File: src/rtl/nonce_sweeper_if.sv
// Hasher-facing bus of nonce_sweeper: header out under valid/ready,
// digest back under a single valid strobe.
interface nonce_sweeper_if #(
    parameter int TEMPLATE_W = 608
);
    logic [TEMPLATE_W+31:0] hdr_out;
    logic                   hdr_valid;
    logic                   hdr_ready;
    logic [255:0]           digest_in;
    logic                   digest_valid;

    modport master (
        output hdr_out,
        output hdr_valid,
        input  hdr_ready,
        input  digest_in,
        input  digest_valid
    );

    modport slave (
        input  hdr_out,
        input  hdr_valid,
        output hdr_ready,
        output digest_in,
        output digest_valid
    );
endinterface

File: src/rtl/nonce_sweeper.sv
// Nonce sweeper: walks a nonce range, hands each header to an external double-SHA256
// hasher and stops on the first digest below target. NONCE_LIMIT_EN adds a nonce_end port.
module nonce_sweeper #(
    parameter int TEMPLATE_W = 608
) (
    input  logic                  clk,
    input  logic                  rst_n,
    input  logic                  start,
    input  logic                  abort,
    input  logic [TEMPLATE_W-1:0] template_in,
    input  logic [31:0]           nonce_start,
`ifdef NONCE_LIMIT_EN
    input  logic [31:0]           nonce_end,
`endif
    input  logic [255:0]          target,
    nonce_sweeper_if.master       hsh,
    output logic                  busy,
    output logic                  found,
    output logic                  exhausted,
    output logic [31:0]           found_nonce,
    output logic [31:0]           attempts
);
    typedef enum logic [2:0] {IDLE, ISSUE, WAIT, CHECK, DONE} state_t;

    state_t                state_q;
    state_t                state_d;
    logic [TEMPLATE_W-1:0] tmpl_q;
    logic [31:0]           nonce_q;
    logic [31:0]           last_q;
    logic [255:0]          target_q;
    logic [255:0]          digest_q;
    logic                  idle_like;
    logic                  accept;
    logic                  hit;
    logic                  at_last;

    assign idle_like = (state_q == IDLE) || (state_q == DONE);
    assign accept    = start && idle_like && !abort;
    assign hit       = digest_q < target_q;
    assign at_last   = nonce_q == last_q;

    always_ff @(posedge clk or negedge rst_n) begin
        if (!rst_n) begin
            state_q <= IDLE;
        end else begin
            state_q <= state_d;
        end
    end

    always_comb begin
        state_d = state_q;
        case (state_q)
            IDLE, DONE: if (start)            state_d = ISSUE;
            ISSUE:      if (hsh.hdr_ready)    state_d = WAIT;
            WAIT:       if (hsh.digest_valid) state_d = CHECK;
            CHECK:      state_d = (hit || at_last) ? DONE : ISSUE;
            default:    state_d = IDLE;
        endcase
        if (abort) begin
            state_d = IDLE;
        end
    end

    // Abort only clears the result flags; attempts survives so software can see how far it got.
    always_ff @(posedge clk or negedge rst_n) begin
        if (!rst_n) begin
            tmpl_q      <= '0;
            nonce_q     <= '0;
            last_q      <= '0;
            target_q    <= '0;
            digest_q    <= '0;
            found       <= 1'b0;
            exhausted   <= 1'b0;
            found_nonce <= '0;
            attempts    <= '0;
        end else if (abort) begin
            found     <= 1'b0;
            exhausted <= 1'b0;
        end else if (accept) begin
            tmpl_q    <= template_in;
            nonce_q   <= nonce_start;
`ifdef NONCE_LIMIT_EN
            last_q    <= nonce_end;
`else
            last_q    <= nonce_start - 32'd1;
`endif
            target_q  <= target;
            found     <= 1'b0;
            exhausted <= 1'b0;
            attempts  <= '0;
        end else if (state_q == WAIT && hsh.digest_valid) begin
            digest_q <= hsh.digest_in;
        end else if (state_q == CHECK) begin
            if (attempts != 32'hFFFF_FFFF) begin
                attempts <= attempts + 32'd1;
            end
            if (hit) begin
                found       <= 1'b1;
                found_nonce <= nonce_q;
            end else if (at_last) begin
                exhausted <= 1'b1;
            end else begin
                nonce_q <= nonce_q + 32'd1;
            end
        end
    end

    // The nonce sits little-endian in the last header word, as the hasher expects raw header bytes.
    assign hsh.hdr_out   = {tmpl_q, nonce_q[7:0], nonce_q[15:8], nonce_q[23:16], nonce_q[31:24]};
    assign hsh.hdr_valid = (state_q == ISSUE);
    assign busy          = (state_q == ISSUE) || (state_q == WAIT) || (state_q == CHECK);
endmodule

File: src/flat_wrapper.sv
// flat-port wrapper written by rule: the top's interface ports become plain ports
module nonce_sweeper_flat 
#(
    parameter int TEMPLATE_W = 608
)
  (clk, rst_n, start, abort, template_in, nonce_start, target, busy, found, exhausted, found_nonce, attempts, hsh_hdr_out, hsh_hdr_valid, hsh_hdr_ready, hsh_digest_in, hsh_digest_valid);
  nonce_sweeper_if #(.TEMPLATE_W(TEMPLATE_W)) hsh_i ();
  input  logic clk;
  input  logic rst_n;
  input  logic start;
  input  logic abort;
  input  logic [TEMPLATE_W-1:0] template_in;
  input  logic [31:0] nonce_start;
  input  logic [255:0] target;
  output logic busy;
  output logic found;
  output logic exhausted;
  output logic [31:0] found_nonce;
  output logic [31:0] attempts;
  output wire logic [$bits(hsh_i.hdr_out)-1:0] hsh_hdr_out;
  output wire logic [$bits(hsh_i.hdr_valid)-1:0] hsh_hdr_valid;
  input wire logic [$bits(hsh_i.hdr_ready)-1:0] hsh_hdr_ready;
  input wire logic [$bits(hsh_i.digest_in)-1:0] hsh_digest_in;
  input wire logic [$bits(hsh_i.digest_valid)-1:0] hsh_digest_valid;
  assign hsh_hdr_out = hsh_i.hdr_out;
  assign hsh_hdr_valid = hsh_i.hdr_valid;
  assign hsh_i.hdr_ready = hsh_hdr_ready;
  assign hsh_i.digest_in = hsh_digest_in;
  assign hsh_i.digest_valid = hsh_digest_valid;
  nonce_sweeper #(.TEMPLATE_W(TEMPLATE_W)) u_core (.clk(clk), .rst_n(rst_n), .start(start), .abort(abort), .template_in(template_in), .nonce_start(nonce_start), .target(target), .hsh(hsh_i), .busy(busy), .found(found), .exhausted(exhausted), .found_nonce(found_nonce), .attempts(attempts));
endmodule
File: config.mk
export PLATFORM = ihp-sg13g2
export DESIGN_NAME = nonce_sweeper_flat
export DESIGN_NICKNAME = d
export VERILOG_FILES = /design/src/rtl/nonce_sweeper_if.sv /design/src/rtl/nonce_sweeper.sv /design/src/flat_wrapper.sv
export SDC_FILE = /design/constraint.sdc
export NUM_CORES = 2
export LEC_CHECK = 0
export BUFFER_PORTS_ARGS = -buffer_cell sg13g2_buf_2
export CELL_PAD_IN_SITES_DETAIL_PLACEMENT = 1
export CELL_PAD_IN_SITES_GLOBAL_PLACEMENT = 1
export CORE_AREA = 30 30 613 616
export DETAILED_ROUTE_END_ITERATION = 8
export DIE_AREA = 0 0 643 646
export HOLD_SLACK_MARGIN = 0.02
export PLACE_DENSITY_LB_ADDON = 0.1
export SLEW_MARGIN = 20
export SYNTH_ARGS = -nofsm -noshare
export SYNTH_HDL_FRONTEND = slang
export SYNTH_SLANG_ARGS = --single-unit
File: constraint.sdc
create_clock -name clk -period 3.8 [get_ports clk]
set_input_delay 1.14 -clock clk [delete_from_list [all_inputs] [get_ports clk]]
set_output_delay 1.14 -clock clk [all_outputs]
set_load 0.02 [all_outputs]
==> flow_summary.yaml <==
place:
  hpwl_um: 336300
  placed_cells: 6510
  pre_cts_slack_ps: 35.90
  dpl-instance-area_um2: 119200
  place_congestion: 0.6984
  port_buffers: 1865
setup_path:
  crit_type: "input port to flip-flop"
  cp_max_fo: 5
  cp_cell_sequence: "buf_2, or4_1, or4_1, nor4_2, nand4_1, nor3_2, nand3b_1, nor4_2, nor2b_2, nor2b_2, xnor2_1, o21ai_1"
  critical_path_required_ps: 4120
  end_kind: "flip-flop"
  crit_slowest_cell: "nand4_1"
  crit_path_max_incr_delay_ps: 450
  start_kind: "input port"
  cp.arrival_ps: 3620
die:
  dieArea_um2: 415400
  core-area_um2: 339200
  dieWidth_um: 643
  start_util_pct: 29.70
  io_pins: 1866
  tap_cells: 0
  rows: 154
  die-height_um: 646
route:
  dr_wl_metal4_um: 4580
  drc: 0
  wirelength_metal2_um: 195300
  drt_iter0_markers: 2483
  dr.pass1.iters: 5
  via_count: 43468
  ant_nets: 0
  routed_via_density: 6.463
  routed_wl_um: 389800
  dr_wl_metal3_um: 188500
  wl_per_cell_um: 57.95
hold_path:
  min_path_type: "flip-flop to flip-flop"
clocking:
  cts_buffers: 206
  clk_latency_ps: 450
  clk_pin_slew_ps: 30
  ctsResizeCount: 0
  holdBufCountCts: 0
  cts_htree_levels: 5
  root_buffer: "buf_16"
  clock-sinks: 1253
  clock_path_buffers: 4
  cts_setup_buffers: 0
  cts_tree: "built"
timing:
  finalSetupViolations: 0
  finalClockSkew_ps: 11.19
  fin_setup_tns_ps: 0
  tightest_slew_ps: 874.7
  setup_ws_ps: 502.0
  whs_ps: 288.3
  period_share_pct: 86.79
  hold_viol: 0
  slew_headroom_pct: 65.12
  drv_slew: 0
  drv_fanout: 1
  rsz0062_at_grt: "no"
  fmax_mhz: 303.2
  min_period_ps: 3298
global_route:
  grt_pass1_vias: 47497
  overflow: 0
  grt_pass1_wl_um: 504500
  antenna_found_initial: 87
  grt_max_degree: 17
  grt_use_total_pct: 11.60
status:
  violations: "max-fanout violations"
  run_status: "finished, violations left"
synthesis:
  ys_ff_latch: 1253
  netlist_instances: 4467
  ys_seq_area_share_pct: 60.93
  synth_area_per_cell_um2: 22.55
  yosysWarnings: 1
  syn_nets: 5625
  syn_area_um2: 100800
  ys_types: 33
power_and_ir_drop:
  vdd_ir_drop_max_mv: 5.480
  p_per_area_nw_per_um2: 348.7
  power.leakage_nw: 13620
finish:
  area_growth_pct: 27.81
  final_common_cell: "buf_2"
  layout-drive-gt1-share_pct: 32.11
  final_cell_area_um2: 128800
  nets: 7876
  fin_cells: 6726
  final_cell_mix: "buf_2 (1916), dfrbpq_1 (1253), mux2_1 (1053)"
job:
  cap_violations: 0
[worst max-delay path: cells and delay by family]
| family | cells | cell delay [ps] |
|---|---|---|
| AOI/OAI and AO/OA | 1 | 60 |
| and+or+nand+nor | 9 | 2240 |
| xor gates and xnor gates | 1 | 90 |
| buffers and inverters | 1 | 90 |
[flip-flops by register name (all words and copies together), names as in the netlist]
| name | cells |
|---|---|
| u_core.attempts | 32 |
| u_core.digest_q | 256 |
| u_core.exhausted | 1 |
| u_core.found | 1 |
| u_core.found_nonce | 32 |
| u_core.last_q | 32 |
| u_core.nonce_q | 32 |
| u_core.state_q | 3 |
| u_core.target_q | 256 |
| u_core.tmpl_q | 608 |
[cells by family (layout without fill, tap and decap cells)]
kind of cell    count (synthesis)  after routing  share of synthesized area [%]
other cells                     0              6                              0
compound gates                421            421                          4.222
mux                          1053           1053                          18.96
flops                        1253           1253                          60.93
simple gates                 1087           1087                          9.919
buf+inv                       471           2724                          3.346
xor+xnor                      182            182                          2.622
[final timing paths]
kind	start	to	slack [ps]	cells past startpoint
worst min register to register	u_core.found	u_core.found	290	2
min in group asynchronous	rst_n	u_core.nonce_q[24]	1130	2
max in group asynchronous	rst_n	u_core.tmpl_q[462]	1800	6
worst max-delay path	nonce_start[1]	u_core.last_q[31]	500	12
worst min-delay path	u_core.found	u_core.found	290	2
worst max register to register	u_core.digest_q[255]	u_core.found_nonce[5]	640	13
[synthesized netlist by cell type, drive strengths merged]
cell type | instances | share of area (%)
dfrbpq | 1253 | 61
mux2 | 1053 | 19
buf | 340 | 2.6
o21ai | 258 | 2.3
nand2 | 220 | 1.6
nand2b | 177 | 1.6
nor2b | 167 | 1.5
inv | 131 | 0.71
xor2 | 120 | 1.7
nor2 | 101 | 0.73
nand3 | 76 | 0.68
nor3 | 64 | 0.58
xnor2 | 62 | 0.89
a221oi | 58 | 0.84
nor4 | 57 | 0.64
a21oi | 55 | 0.50
nand4 | 51 | 0.55
and2 | 49 | 0.44
nand3b | 45 | 0.57
a22oi | 34 | 0.37
and4 | 24 | 0.35
and3 | 20 | 0.25
a21o | 16 | 0.20
or4 | 16 | 0.23
or2 | 13 | 0.12
or3 | 7 | 0.088
[routing by layer]
layer   share of wire [%]  global-route usage (%)  vias up
Metal1                  -                       -    21088
Metal2                 50                   26.29    21530
Metal3                 48                   20.54      700
Metal4                1.2                 0.03257      150
Metal5               0.35                       0        -
[power by group]
group / internal [mW] / switching, mW
clock network: 8.03 / 4.30
logic: 4.18 / 4.51
registers: 22.3 / 1.58
total: 34.5 / 10.4
[through the flow]
step | total power, mW | util (%)
after floorplan | 28.70 | -
after global placement | 32.64 | 35.15
after detailed placement | 32.69 | 35.15
after CTS | 45.08 | 37.95
after global routing | 46.48 | 37.96
final | 44.91 | 37.96
[cell type report]
class	instances	area (um2)
clock buffer	210	9504
fill	22295	210400
sequential	1253	61380
inverter	131	713.1
multi-input combinational	2743	36000
antenna	6	32.66
timing repair buffer	2383	21140
Note: power is estimated with default switching activity, not from simulation.
